This design was run with a modified .lib file in place of the original IHP SG13G2 PDK's. Gate delays, capacitances and power were changed (see the excerpt below), so these are not the results of the original IHP SG13G2. The PDK's .lef, .gds and wire RC files are unchanged.

--- src/rtl/flit_mux_rr.sv ---
// N:1 NoC output-stage flit multiplexer with a registered valid/ready output,
// round-robin arbitration with wormhole packet locking, and a static-select mode.
module flit_mux_rr #(
    parameter int NPORT = 4,
    parameter int DATAW = 66,
    parameter int VCHW  = 2,
    parameter int PORTW = 2
) (
    input  logic                   clk,
    input  logic                   rst,
    input  logic [NPORT*DATAW-1:0] idata,
    input  logic [NPORT-1:0]       ivalid,
    input  logic [NPORT*VCHW-1:0]  ivch,
    output logic [NPORT-1:0]       iready,
    input  logic                   mode,
    input  logic [PORTW-1:0]       sel,
    output logic [DATAW-1:0]       odata,
    output logic                   ovalid,
    output logic [VCHW-1:0]        ovch,
    input  logic                   oready,
    output logic                   locked,
    output logic [PORTW-1:0]       gnt
);

    localparam logic [1:0] T_HEAD = 2'b01;
    localparam logic [1:0] T_TAIL = 2'b11;

    typedef enum logic {IDLE, LOCK} state_e;

    state_e           state_q, state_d;
    logic [PORTW-1:0] gnt_q, gnt_d;
    logic [PORTW-1:0] ptr_q, ptr_d;
    logic [DATAW-1:0] odata_q, odata_d;
    logic [VCHW-1:0]  ovch_q, ovch_d;
    logic             ovalid_q, ovalid_d;

    logic             ld;
    logic             acc;
    logic [NPORT-1:0] head_req;
    logic [NPORT-1:0] cand;
    logic             win_found;
    logic [PORTW-1:0] win_idx;
    logic [PORTW-1:0] src_idx;
    logic [DATAW-1:0] src_flit;
    logic [VCHW-1:0]  src_vch;
    int               k;

    assign ld = !ovalid_q || oready;

    always_comb begin
        head_req = '0;
        for (int p = 0; p < NPORT; p++) begin
            head_req[p] = ivalid[p] && (idata[p*DATAW+DATAW-2 +: 2] == T_HEAD);
        end
    end

    // First HEAD requester at or after the pointer, wrapping at NPORT-1.
    always_comb begin
        win_found = 1'b0;
        win_idx   = '0;
        k         = 0;
        for (int i = 0; i < NPORT; i++) begin
            k = int'(ptr_q) + i;
            if (k >= NPORT) k = k - NPORT;
            if (!win_found && head_req[k]) begin
                win_found = 1'b1;
                win_idx   = PORTW'(k);
            end
        end
    end

    // A held lock overrides mode until the tail has gone through.
    always_comb begin
        cand    = '0;
        src_idx = gnt_q;
        if (state_q == LOCK) begin
            cand[gnt_q] = 1'b1;
        end else if (mode) begin
            cand[win_idx] = win_found;
            src_idx       = win_idx;
        end else begin
            src_idx = sel;
            if (int'(sel) < NPORT) cand[sel] = 1'b1;
        end
    end

    assign iready   = (rst || !ld) ? '0 : cand;
    assign acc      = |(ivalid & iready);
    assign src_flit = idata[src_idx*DATAW +: DATAW];
    assign src_vch  = ivch[src_idx*VCHW +: VCHW];

    always_comb begin
        state_d  = state_q;
        gnt_d    = gnt_q;
        ptr_d    = ptr_q;
        odata_d  = odata_q;
        ovch_d   = ovch_q;
        ovalid_d = ovalid_q;
        if (ld) begin
            ovalid_d = acc;
            if (acc) begin
                odata_d = src_flit;
                ovch_d  = src_vch;
            end
        end
        case (state_q)
            IDLE: begin
                if (acc) begin
                    gnt_d = src_idx;
                    if (mode) state_d = LOCK;
                end
            end
            LOCK: begin
                if (acc && src_flit[DATAW-1 -: 2] == T_TAIL) begin
                    state_d = IDLE;
                    ptr_d   = (gnt_q == PORTW'(NPORT-1)) ? '0 : gnt_q + 1'b1;
                end
            end
            default: state_d = IDLE;
        endcase
    end

    always_ff @(posedge clk) begin
        if (rst) begin
            state_q  <= IDLE;
            gnt_q    <= '0;
            ptr_q    <= '0;
            odata_q  <= '0;
            ovch_q   <= '0;
            ovalid_q <= 1'b0;
        end else begin
            state_q  <= state_d;
            gnt_q    <= gnt_d;
            ptr_q    <= ptr_d;
            odata_q  <= odata_d;
            ovch_q   <= ovch_d;
            ovalid_q <= ovalid_d;
        end
    end

    assign odata  = odata_q;
    assign ovch   = ovch_q;
    assign ovalid = ovalid_q;
    assign locked = (state_q == LOCK);
    assign gnt    = gnt_q;

endmodule

--- config.mk ---
export PLATFORM = ihp-sg13g2
export DESIGN_NAME = flit_mux_rr
export DESIGN_NICKNAME = d
export VERILOG_FILES = /design/src/rtl/flit_mux_rr.sv
export SDC_FILE = /design/constraint.sdc
export NUM_CORES = 1
export LEC_CHECK = 0
export BUFFER_PORTS_ARGS = -buffer_cell sg13g2_buf_1
export CAP_MARGIN = 20
export CORE_MARGIN = 22
export CORE_UTILIZATION = 40
export CTS_BUF_LIST = sg13g2_buf_2 sg13g2_buf_4 sg13g2_buf_8
export DETAILED_ROUTE_END_ITERATION = 8
export LIB_FILES = /design/modified/sg13g2_stdcell_typ_1p20V_25C.lib
export PLACE_DENSITY = 0.81
export SLEW_MARGIN = 20
export SYNTH_ARGS = -nofsm -noshare
export SYNTH_HDL_FRONTEND = slang
export SYNTH_SLANG_ARGS = --single-unit
--- constraint.sdc ---
create_clock -name clk -period 3.75 [get_ports clk]
set_input_delay 0.5625 -clock clk [delete_from_list [all_inputs] [get_ports clk]]
set_output_delay 0.5625 -clock clk [all_outputs]
set_load 0.1 [all_outputs]
--- ihp-sg13g2_excerpts/config.mk ---
# From ihp-sg13g2/config.mk (excerpt)
# A value set with ?= is a default, which the design's own settings replace.
export DONT_USE_CELLS += \
sg13g2_lgcp_1 \
sg13g2_sighold \
sg13g2_slgcp_1 \
sg13g2_dfrbp_2
export MIN_ROUTING_LAYER    ?= Metal2
export MAX_ROUTING_LAYER    ?= Metal5
--- ihp-sg13g2_excerpts/tech.lef ---
# From ihp-sg13g2/lef/sg13g2_tech.lef (excerpt)
LAYER Metal2
  TYPE ROUTING ;
  DIRECTION VERTICAL ;
  PITCH 0.48 ;
  WIDTH 0.20 ;
END Metal2
LAYER Metal3
  TYPE ROUTING ;
  DIRECTION HORIZONTAL ;
  PITCH 0.42 ;
  WIDTH 0.20 ;
END Metal3
LAYER Metal4
  TYPE ROUTING ;
  DIRECTION VERTICAL ;
  PITCH 0.48 ;
  WIDTH 0.20 ;
END Metal4
LAYER Metal5
  TYPE ROUTING ;
  DIRECTION HORIZONTAL ;
  PITCH 0.42 ;
  WIDTH 0.20 ;
END Metal5
# From ihp-sg13g2/lef/sg13g2_stdcell.lef (excerpt)
SITE CoreSite
  CLASS CORE ;
  SIZE 0.48 BY 3.78 ;
END CoreSite
--- ihp-sg13g2_excerpts/setRC.tcl ---
# From ihp-sg13g2/setRC.tcl (excerpt)
# Resistance in kohm and capacitance in pF, per um of wire. Final timing uses extracted values instead.
set_layer_rc -layer Metal2 -resistance 2.53519E-03 -capacitance 1.69121E-04
set_layer_rc -layer Metal3 -resistance 1.54329E-03 -capacitance 1.82832E-04
set_layer_rc -layer Metal4 -resistance 6.31424E-04 -capacitance 1.66454E-04
set_layer_rc -layer Metal5 -resistance 6.84051E-04 -capacitance 8.57431E-05
set_wire_rc -signal -resistance 2.07259E-03 -capacitance 1.73072E-04
set_wire_rc -clock -resistance 2.48603E-03 -capacitance 1.44812E-04
--- ihp-sg13g2_excerpts/modified/cells.lib ---
/* modified .lib: these are not the original PDK's values */
/* Excerpt of the modified library that the flow read. It holds, for a selection of cell families,
   the type with the most instances after synthesis. Some cells of the worst setup path after
   synthesis are included. Some of that path's arcs have their delay table, with only the index
   points near the path's slews and loads. Further tables are examples, with their first few index
   points only. Everything else is left out. */
/* /design/modified/sg13g2_stdcell_typ_1p20V_25C.lib (modified) */
library (sg13g2_stdcell_typ_1p20V_25C) {
  delay_model : table_lookup;
  capacitive_load_unit (1,pf);
  leakage_power_unit : "1pW";
  time_unit : "1ns";
  voltage_unit : "1V";
  nom_voltage : 1.2;
  power_lut_template (POWER_7x7ds1) {
    variable_1 : input_transition_time;
    variable_2 : total_output_net_capacitance;
  }
  lu_table_template (TIMING_DELAY_7x7ds1) {
    variable_1 : input_net_transition;
    variable_2 : total_output_net_capacitance;
  }
  power_lut_template (passive_POWER_7x1ds1) {
    variable_1 : input_transition_time;
  }
  cell (sg13g2_a21oi_1) {
    area : 9.072;
    cell_leakage_power : 133.938;
    pin (Y) {
      direction : "output";
      function : "!((A1*A2)+B1)";
      timing () {
        related_pin : "A2";
        timing_sense : negative_unate;
        timing_type : combinational;
        cell_rise (TIMING_DELAY_7x7ds1) {
          index_1 ("0.0186, 0.0966, 0.174");
          index_2 ("0.001, 0.0234, 0.039");
          values ( \
            "0.0571433, 0.193909, 0.28787", \
            "0.0864495, 0.228422, 0.32253", \
            "0.104141, 0.257375, 0.352388" \
          );
        }
      }
      internal_power () {
        related_pin : "B1";
        rise_power (POWER_7x7ds1) {
          index_1 ("0.0186, 0.0966, 0.174");
          index_2 ("0.001, 0.0234, 0.039");
          values ( \
            "0.00121263, 0.00145457, 0.00143226", \
            "0.00118049, 0.00132001, 0.00134598", \
            "0.00126376, 0.00127861, 0.00131079" \
          );
        }
      }
    }
    pin (A1) {
      direction : "input";
      capacitance : 0.00328517;
    }
    pin (A2) {
      direction : "input";
      capacitance : 0.00332394;
    }
    pin (B1) {
      direction : "input";
      capacitance : 0.00313734;
    }
  }
  cell (sg13g2_and2_1) {
    area : 9.072;
    cell_leakage_power : 220.176;
    pin (X) {
      direction : "output";
      function : "(A*B)";
    }
    pin (A) {
      direction : "input";
      capacitance : 0.0020849;
    }
    pin (B) {
      direction : "input";
      capacitance : 0.00207962;
    }
  }
  cell (sg13g2_and3_1) {
    area : 12.7008;
    pin (X) {
      direction : "output";
      function : "(A*B*C)";
      timing () {
        related_pin : "B";
        timing_sense : positive_unate;
        timing_type : combinational;
        cell_rise (TIMING_DELAY_7x7ds1) {
          index_1 ("0.0186, 0.0966, 0.174, 0.3294");
          index_2 ("0.001, 0.0234");
          values ( \
            "0.155595, 0.274078", \
            "0.203756, 0.323371", \
            "0.239513, 0.361742", \
            "0.292847, 0.419962" \
          );
        }
      }
    }
    pin (A) {
      direction : "input";
      capacitance : 0.00207929;
    }
    pin (B) {
      direction : "input";
      capacitance : 0.00206182;
    }
    pin (C) {
      direction : "input";
      capacitance : 0.00206843;
    }
  }
  cell (sg13g2_buf_1) {
    area : 7.2576;
    cell_leakage_power : 250.42;
    pin (X) {
      direction : "output";
      function : "A";
      timing () {
        related_pin : "A";
        timing_sense : positive_unate;
        timing_type : combinational;
        cell_fall (TIMING_DELAY_7x7ds1) {
          index_1 ("0.3294, 0.6408");
          index_2 ("0.001, 0.0234");
          values ( \
            "0.224305, 0.328855", \
            "0.285052, 0.40099" \
          );
        }
      }
    }
    pin (A) {
      direction : "input";
      capacitance : 0.00194652;
    }
  }
  cell (sg13g2_dfrbpq_1) {
    area : 48.9888;
    cell_leakage_power : 924.034;
    pin (Q) {
      direction : "output";
      function : "IQ";
      timing () {
        related_pin : "CLK";
        timing_sense : non_unate;
        timing_type : rising_edge;
        cell_fall (TIMING_DELAY_7x7ds1) {
          index_1 ("0.0186, 0.0966");
          index_2 ("0.039, 0.0648, 0.108, 0.18");
          values ( \
            "0.477713, 0.589684, 0.777048, 1.08869", \
            "0.551942, 0.663854, 0.850922, 1.16347" \
          );
        }
      }
    }
    pin (CLK) {
      direction : "input";
      capacitance : 0.00268659;
      internal_power () {
        rise_power (passive_POWER_7x1ds1) {
          index_1 ("0.0186, 0.0966");
          values ( \
            "0.0058548, 0.00565007" \
          );
        }
      }
    }
    pin (D) {
      direction : "input";
      capacitance : 0.00137703;
    }
    pin (RESET_B) {
      direction : "input";
      capacitance : 0.00493406;
    }
    ff (IQ,IQN) {
      clear : "RESET_B'";
      clocked_on : "CLK";
      next_state : "D";
    }
  }
  cell (sg13g2_inv_1) {
    area : 5.4432;
    cell_leakage_power : 82.5342;
    pin (Y) {
      direction : "output";
      function : "!(A)";
      timing () {
        related_pin : "A";
        timing_sense : negative_unate;
        timing_type : combinational;
        cell_rise (TIMING_DELAY_7x7ds1) {
          index_1 ("0.0186, 0.0966, 0.174, 0.3294");
          index_2 ("0.001, 0.0234");
          values ( \
            "0.0302301, 0.124798", \
            "0.0585551, 0.187247", \
            "0.0727052, 0.236714", \
            "0.0903315, 0.313238" \
          );
        }
      }
    }
    pin (A) {
      direction : "input";
      capacitance : 0.00286745;
    }
  }
  cell (sg13g2_mux4_1) {
    area : 38.1024;
    cell_leakage_power : 757.909;
    pin (X) {
      direction : "output";
      function : "(A0*(!S0*!S1))+(A1*(S0*!S1))+(A2*(!S0*S1))+(A3*(S0*S1))";
      timing () {
        related_pin : "A0";
        timing_sense : positive_unate;
        timing_type : combinational;
        cell_rise (TIMING_DELAY_7x7ds1) {
          index_1 ("0.0186, 0.0966");
          index_2 ("0.001, 0.0234");
          values ( \
            "0.18699, 0.295358", \
            "0.231807, 0.340358" \
          );
        }
      }
      internal_power () {
        related_pin : "S1";
        rise_power (POWER_7x7ds1) {
          index_1 ("0.0186, 0.0966");
          index_2 ("0.001, 0.0234, 0.039");
          values ( \
            "0.00669282, 0.0069621, 0.00700323", \
            "0.00695688, 0.00728304, 0.00730446" \
          );
        }
      }
    }
    pin (A0) {
      direction : "input";
      capacitance : 0.00306064;
    }
    pin (A1) {
      direction : "input";
      capacitance : 0.00303571;
    }
    pin (A2) {
      direction : "input";
      capacitance : 0.00305916;
    }
    pin (A3) {
      direction : "input";
      capacitance : 0.00312709;
    }
    pin (S0) {
      direction : "input";
      capacitance : 0.00907366;
    }
    pin (S1) {
      direction : "input";
      capacitance : 0.00551985;
    }
  }
  cell (sg13g2_nand2_1) {
    area : 7.2576;
    cell_leakage_power : 138.118;
    pin (Y) {
      direction : "output";
      function : "!(A*B)";
    }
    pin (A) {
      direction : "input";
      capacitance : 0.00213559;
    }
    pin (B) {
      direction : "input";
      capacitance : 0.00220381;
    }
  }
  cell (sg13g2_nand4_1) {
    area : 10.8864;
    pin (Y) {
      direction : "output";
      function : "!(A*B*C*D)";
      timing () {
        related_pin : "D";
        timing_sense : negative_unate;
        timing_type : combinational;
        cell_fall (TIMING_DELAY_7x7ds1) {
          index_1 ("0.0186, 0.0966, 0.174");
          index_2 ("0.001, 0.0234");
          values ( \
            "0.0945702, 0.297415", \
            "0.124025, 0.330583", \
            "0.14421, 0.357317" \
          );
        }
      }
    }
    pin (A) {
      direction : "input";
      capacitance : 0.00212456;
    }
    pin (B) {
      direction : "input";
      capacitance : 0.00222765;
    }
    pin (C) {
      direction : "input";
      capacitance : 0.00224151;
    }
    pin (D) {
      direction : "input";
      capacitance : 0.00221951;
    }
  }
  cell (sg13g2_nor2_1) {
    area : 7.2576;
    cell_leakage_power : 174.139;
    pin (Y) {
      direction : "output";
      function : "!(A+B)";
      timing () {
        related_pin : "A";
        timing_sense : negative_unate;
        timing_type : combinational;
        cell_rise (TIMING_DELAY_7x7ds1) {
          index_1 ("0.0186, 0.0966, 0.174");
          index_2 ("0.001, 0.0234, 0.039");
          values ( \
            "0.0830568, 0.342376, 0.520138", \
            "0.129909, 0.403999, 0.58236", \
            "0.155367, 0.457768, 0.638403" \
          );
        }
      }
    }
    pin (A) {
      direction : "input";
      capacitance : 0.00297987;
    }
    pin (B) {
      direction : "input";
      capacitance : 0.00286068;
    }
  }
  cell (sg13g2_o21ai_1) {
    area : 9.072;
    cell_leakage_power : 277.342;
    pin (Y) {
      direction : "output";
      function : "!((A1+A2)*B1)";
      timing () {
        related_pin : "A2";
        timing_sense : negative_unate;
        timing_type : combinational;
        cell_rise (TIMING_DELAY_7x7ds1) {
          index_1 ("0.0186, 0.0966");
          index_2 ("0.001, 0.0234, 0.039, 0.0648, 0.108");
          values ( \
            "0.10995, 0.406764, 0.608624, 0.942083, 1.49884", \
            "0.165247, 0.473745, 0.676266, 1.00995, 1.56798" \
          );
        }
      }
    }
    pin (A1) {
      direction : "input";
      capacitance : 0.00340527;
    }
    pin (A2) {
      direction : "input";
      capacitance : 0.00337401;
    }
    pin (B1) {
      direction : "input";
      capacitance : 0.00324173;
    }
  }
  cell (sg13g2_or2_1) {
    area : 9.072;
    cell_leakage_power : 126.385;
    pin (X) {
      direction : "output";
      function : "(A+B)";
      timing () {
        related_pin : "A";
        timing_sense : positive_unate;
        timing_type : combinational;
        cell_rise (TIMING_DELAY_7x7ds1) {
          index_1 ("0.0186, 0.0966, 0.174");
          index_2 ("0.001, 0.0234");
          values ( \
            "0.0636944, 0.138245", \
            "0.105689, 0.180832", \
            "0.132772, 0.208896" \
          );
        }
      }
    }
    pin (A) {
      direction : "input";
      capacitance : 0.00244406;
    }
    pin (B) {
      direction : "input";
      capacitance : 0.00227415;
    }
  }
  cell (sg13g2_tiehi) {
    area : 7.2576;
    cell_leakage_power : 67.9373;
    pin (L_HI) {
      direction : "output";
      function : "1";
    }
  }
}
(results with the modified .lib)
Use of the excerpt's cells after synthesis

Instances and area:

| library cell                  | count | area of all instances (um^2) |
|---|---|---|
| nand2_1                       | 81    | 587.9 |
| a21oi_1                       | 76    | 689.5 |
| dfrbpq_1                      | 74    | 3,625.2 |
| mux4_1                        | 69    | 2,629.1 |
| buf_1                         | 19    | 137.9 |
| inv_1                         | 16    | 87.1 |
| o21ai_1                       | 14    | 127.0 |
| and2_1                        | 7     | 63.5 |
| nor2_1                        | 6     | 43.5 |
| or2_1                         | 3     | 27.2 |
| and3_1                        | 2     | 25.4 |
| nand4_1                       | 2     | 21.8 |
| tiehi                         | 1     | 7.3 |
| types not in the excerpt (16) | 132   | 1,462.3 |
| all cells                     | 502   | 9,534.6 |

Slew, load and delay along the worst setup path after synthesis

OpenSTA, ideal clock, no wires.

Kind: register to register
Clock arrival at the launching flip-flop: 0.0000 ns

Arc by arc:

| library cell | arc    | transitions | input transition (ns) | output load (pF) | arc delay (ns) |
|---|---|---|---|---|---|
| dfrbpq_1     | CLK->Q | rise->fall  | 0.0000                | 0.1019           | 0.7331 |
| buf_1        | A->X   | fall->fall  | 0.6136                | 0.0165           | 0.3593 |
| inv_1        | A->Y   | fall->rise  | 0.1230                | 0.0055           | 0.0918 |
| nand2_1      | A->Y   | rise->fall  | 0.0735                | 0.0053           | 0.0760 |
| a21oi_1      | A2->Y  | fall->rise  | 0.1590                | 0.0045           | 0.1242 |
| nand4_1      | D->Y   | rise->fall  | 0.0803                | 0.0032           | 0.1380 |
| o21ai_1      | A2->Y  | fall->rise  | 0.0869                | 0.1033           | 1.4990 |
| a221oi_1     | A2->Y  | rise->fall  | 1.9222                | 0.0030           | 0.3547 |
| buf_4        | A->X   | fall->fall  | 0.2926                | 0.0192           | 0.2794 |
| buf_4        | A->X   | fall->fall  | 0.0697                | 0.0243           | 0.1746 |
| o21ai_1      | A2->Y  | fall->rise  | 0.0590                | 0.0021           | 0.1534 |
| and3_1       | B->X   | rise->rise  | 0.1354                | 0.0014           | 0.2237 |

Data arrival time: 4.2069 ns
Data required time: 3.5079 ns
Slack: -0.6990 ns

(results with the modified .lib)
==> flow_summary.yaml <==
run_status:
  violations: "fanout limit"
  outcome: "finished, violations left"
power_and_ir_drop:
  p_int_mw: 1.219
  p_sw_share_pct: 42.60
  p_total_mw: 2.126
  clockPowerShare_pct: 21.9
  seq_power_share_pct: 31.0
  p_leak_nw: 927.7
  power_frac_comb_pct: 47.1
  power.density_nw_per_um2: 160.8
  vdd_drop_max_mv: 7.439
  switchingPower_mw: 0.9057
place:
  placed_area_um2: 12700
  dp_hpwl_um: 26200
  port_buffers: 357
  gp_congestion: 0.6458
clock_tree:
  cts_inserted_buffers: 17
  cts_sinks: 74
  cts_tree: "built"
  clockBufferDepth: 2
  post-cts-setup-buffers: 0
  path_clk_slew_ns: 0.05
  clk_latency_ns: 0.39
  cts-root-buf: "buf_8"
  cts_resized: 0
  htree_num_levels: 4
  cts-hold-fix-buffers: 0
global_routing:
  grt_antenna_before_repair: 0
  grt_pass1_wl_um: 42940
  grtUsageTotal_pct: 9.757
  grt_overflow: 0
  grt_max_degree: 17
  first_global_vias: 5788
setup_path:
  cp-start-kind: "input port"
  rr_worst_depth: 10
  cp_max_fo: 8
  end_kind: "register"
  crit_path_cell_trace: "buf_1 -> nand3b_1 -> o21ai_1 -> a21o_1 -> o21ai_1 -> o21ai_1 -> buf_2 -> buf_2 -> buf_2 -> mux4_1 -> nand2b_1 -> a21oi_1"
  arrival_ns: 3.43
  crit_buf_inv: 4
  worst-setup-path-type: "input port to register"
  cp.required_ns: 3.89
  cp.depth: 12
  crit_start: "idata[65]"
  cpPeakStageDelay_ns: 0.39
  slowest_stage: "buf_2"
  cp_top_family: "buffers and inverters"
  rr_startpoint: "ptr_q[0]"
  crit_end: "odata[18]"
  worstReg2RegEnd: "odata[18]"
  reg2reg_slack_ns: 0.53
floorplanning:
  initial_core_util_pct: 40.93
  coreArea_um2: 23300
  die_h_um: 198.4
  dieArea_um2: 39360
  nWellTaps: 0
  die_w_um: 198.4
  rows: 40
  io_pins: 358
yosys:
  synth_compound_area_share_pct: 10.33
  synth.area.top_cells: "dfrbpq_1 38%, mux4_1 28%, a21oi_1 7.2%, nand2b_1 6.5%, nand2_1 6.2%"
  ys_ff_latch: 74
  synth_top_area_cell: "dfrbpq_1"
  ys.flop_type: "dfrbpq_1"
  yosys.area_share.simple_pct: 16.99
  ys_types: 29
  syn_inst: 502
  synthTopCellsByCount: "81 x nand2_1, 76 x a21oi_1, 74 x dfrbpq_1"
  synth_top_area_share_pct: 38.02
  synth_xor_area_share_pct: 0
  synth_comb_area_leader: "multiplexers"
  yosys_warnings: 1
  seq_area_frac_synth_pct: 38.02
  synthMuxAreaShare_pct: 27.95
  yosysMostFrequentCell: "nand2_1"
  postSynthAreaPerCell_um2: 18.99
  synth_area_um2: 9535
cells_and_area:
  n_antenna_cell: 0
  fillerInstances: 1308
  fin_area_um2: 13220
  fin_nets: 1261
  syn2layout_area_growth_pct: 38.65
  drive_above_1_share_pct: 5.040
route:
  viasPerCell: 5.397
  wire_per_inst_um: 29.75
  final_antenna_net_count: 0
  post-route-drc-count: 0
  vias: 5354
  drt_iter0_drc: 320
  drt-total-wl_um: 29510
  dr.pass1.iters: 4
timing:
  fmax_ghz: 0.3045
  report.final.slew_viol_count: 0
  post-route-min-period_ns: 3.284
  hold_ws_ns: 0.5159
  drv_fanout: 1
  hold_viol: 0
  post-route-period-util_pct: 87.56
  slew_headroom_pct: 68.17
  clock_skew_ns: 0.008368
  tightest_slew_ns: 0.7982
  rsz0062_at_grt: "no"
  setup_viol: 0
hold_path:
  min_from: "odata[13]"
  hold_path_class: "register to register"
job:
  max-cap-violations: 0
[power groups by stage]
| stage | clock network (mW) | logic (mW) | registers, mW |
|---|---|---|---|
| 3_5_place_dp | 0 | 0.999 | 0.670 |
| 3_3_place_gp | 0 | 0.985 | 0.666 |
| 4_1_cts | 0.482 | 1.00 | 0.660 |
| 6_report | 0.466 | 1.00 | 0.659 |
| 5_1_grt | 0.512 | 1.06 | 0.667 |
| 2_1_floorplan | 0 | 0.483 | 0.988 |
[layout make-up]
| cell class | count | area, um2 | share of cell area, % |
|---|---|---|---|
| Multi-Input combinational cell | 363 | 5274 | 39.90 |
| Timing Repair Buffer | 433 | 3173 | 24.01 |
| Clock inverter | 6 | 32.66 | 0.2470 |
| Inverter | 16 | 87.09 | 0.6588 |
| Sequential cell | 74 | 3632 | 27.48 |
| Tie cell | 74 | 537.1 | 4.063 |
| Clock buffer | 26 | 482.6 | 3.651 |
[cell families (layout without fill, tap and decap cells)]
group / count (synthesis) / count (layout)
AND/OR/NAND/NOR: 189 / 189
AO/OA/AOI/OAI: 103 / 103
flip-flops: 74 / 74
multiplexers: 71 / 71
buffers and inverters: 64 / 481
other: 1 / 74
[worst min path at each step]
stage | depth (start not counted) | end | slack [ns]
finish | 2 | odata[13] | 0.52
global route | 3 | ovalid | 0.51
CTS | 3 | ovalid | 0.50
detailed placement | 2 | odata[11] | 0.50
global placement | 2 | odata[19] | 0.49
floorplan | 2 | ptr_q[1] | 0.68
[per-stage QoR]
step                      utilization, %  std cells  setup TNS [ns]  setup WS, ns
after detailed placement           54.53        960               0       0.07838
after floorplan                        -        575          -29.14       -0.4304
after global routing               56.74        992               0        0.1783
after CTS                          56.74        992               0        0.5005
after global placement             54.53        960               0        0.1775
final                              56.74        992               0        0.4664
[tightest hold or removal path: stages, from the launching register on]
cell and delay [ns]:
dfrbpq_1 0.35, nand2_1 0.05, a21oi_1 0.05
[routing by layer]
layer   GRT usage (%)  wire, um  vias up
Metal1              -         -     2831
Metal2          24.49     15730     2394
Metal3          15.36     12930      129
Metal4         0.2381       846        0
Metal5              0         0        -
[cell usage in the layout, fill, tap and decap left out, drive strengths merged, types with 3 or more instances in the layout]
cell type and n:
dfrbpq 74, nand2b 68, a21o 7, nand2 81
a21oi 76, mux4 69, nand3b 6, tiehi 74
inv 22, nor2 6, buf 459, a221oi 4
o21ai 14, and2 7, or2 3, nor2b 5
[state kept, by name (all words and copies together), names as in the netlist]
name,cells
ptr_q,2
gnt,2
ovalid,1
ovch,2
odata,66
locked,1
No activity file was read; power rests on OpenSTA's default activity.
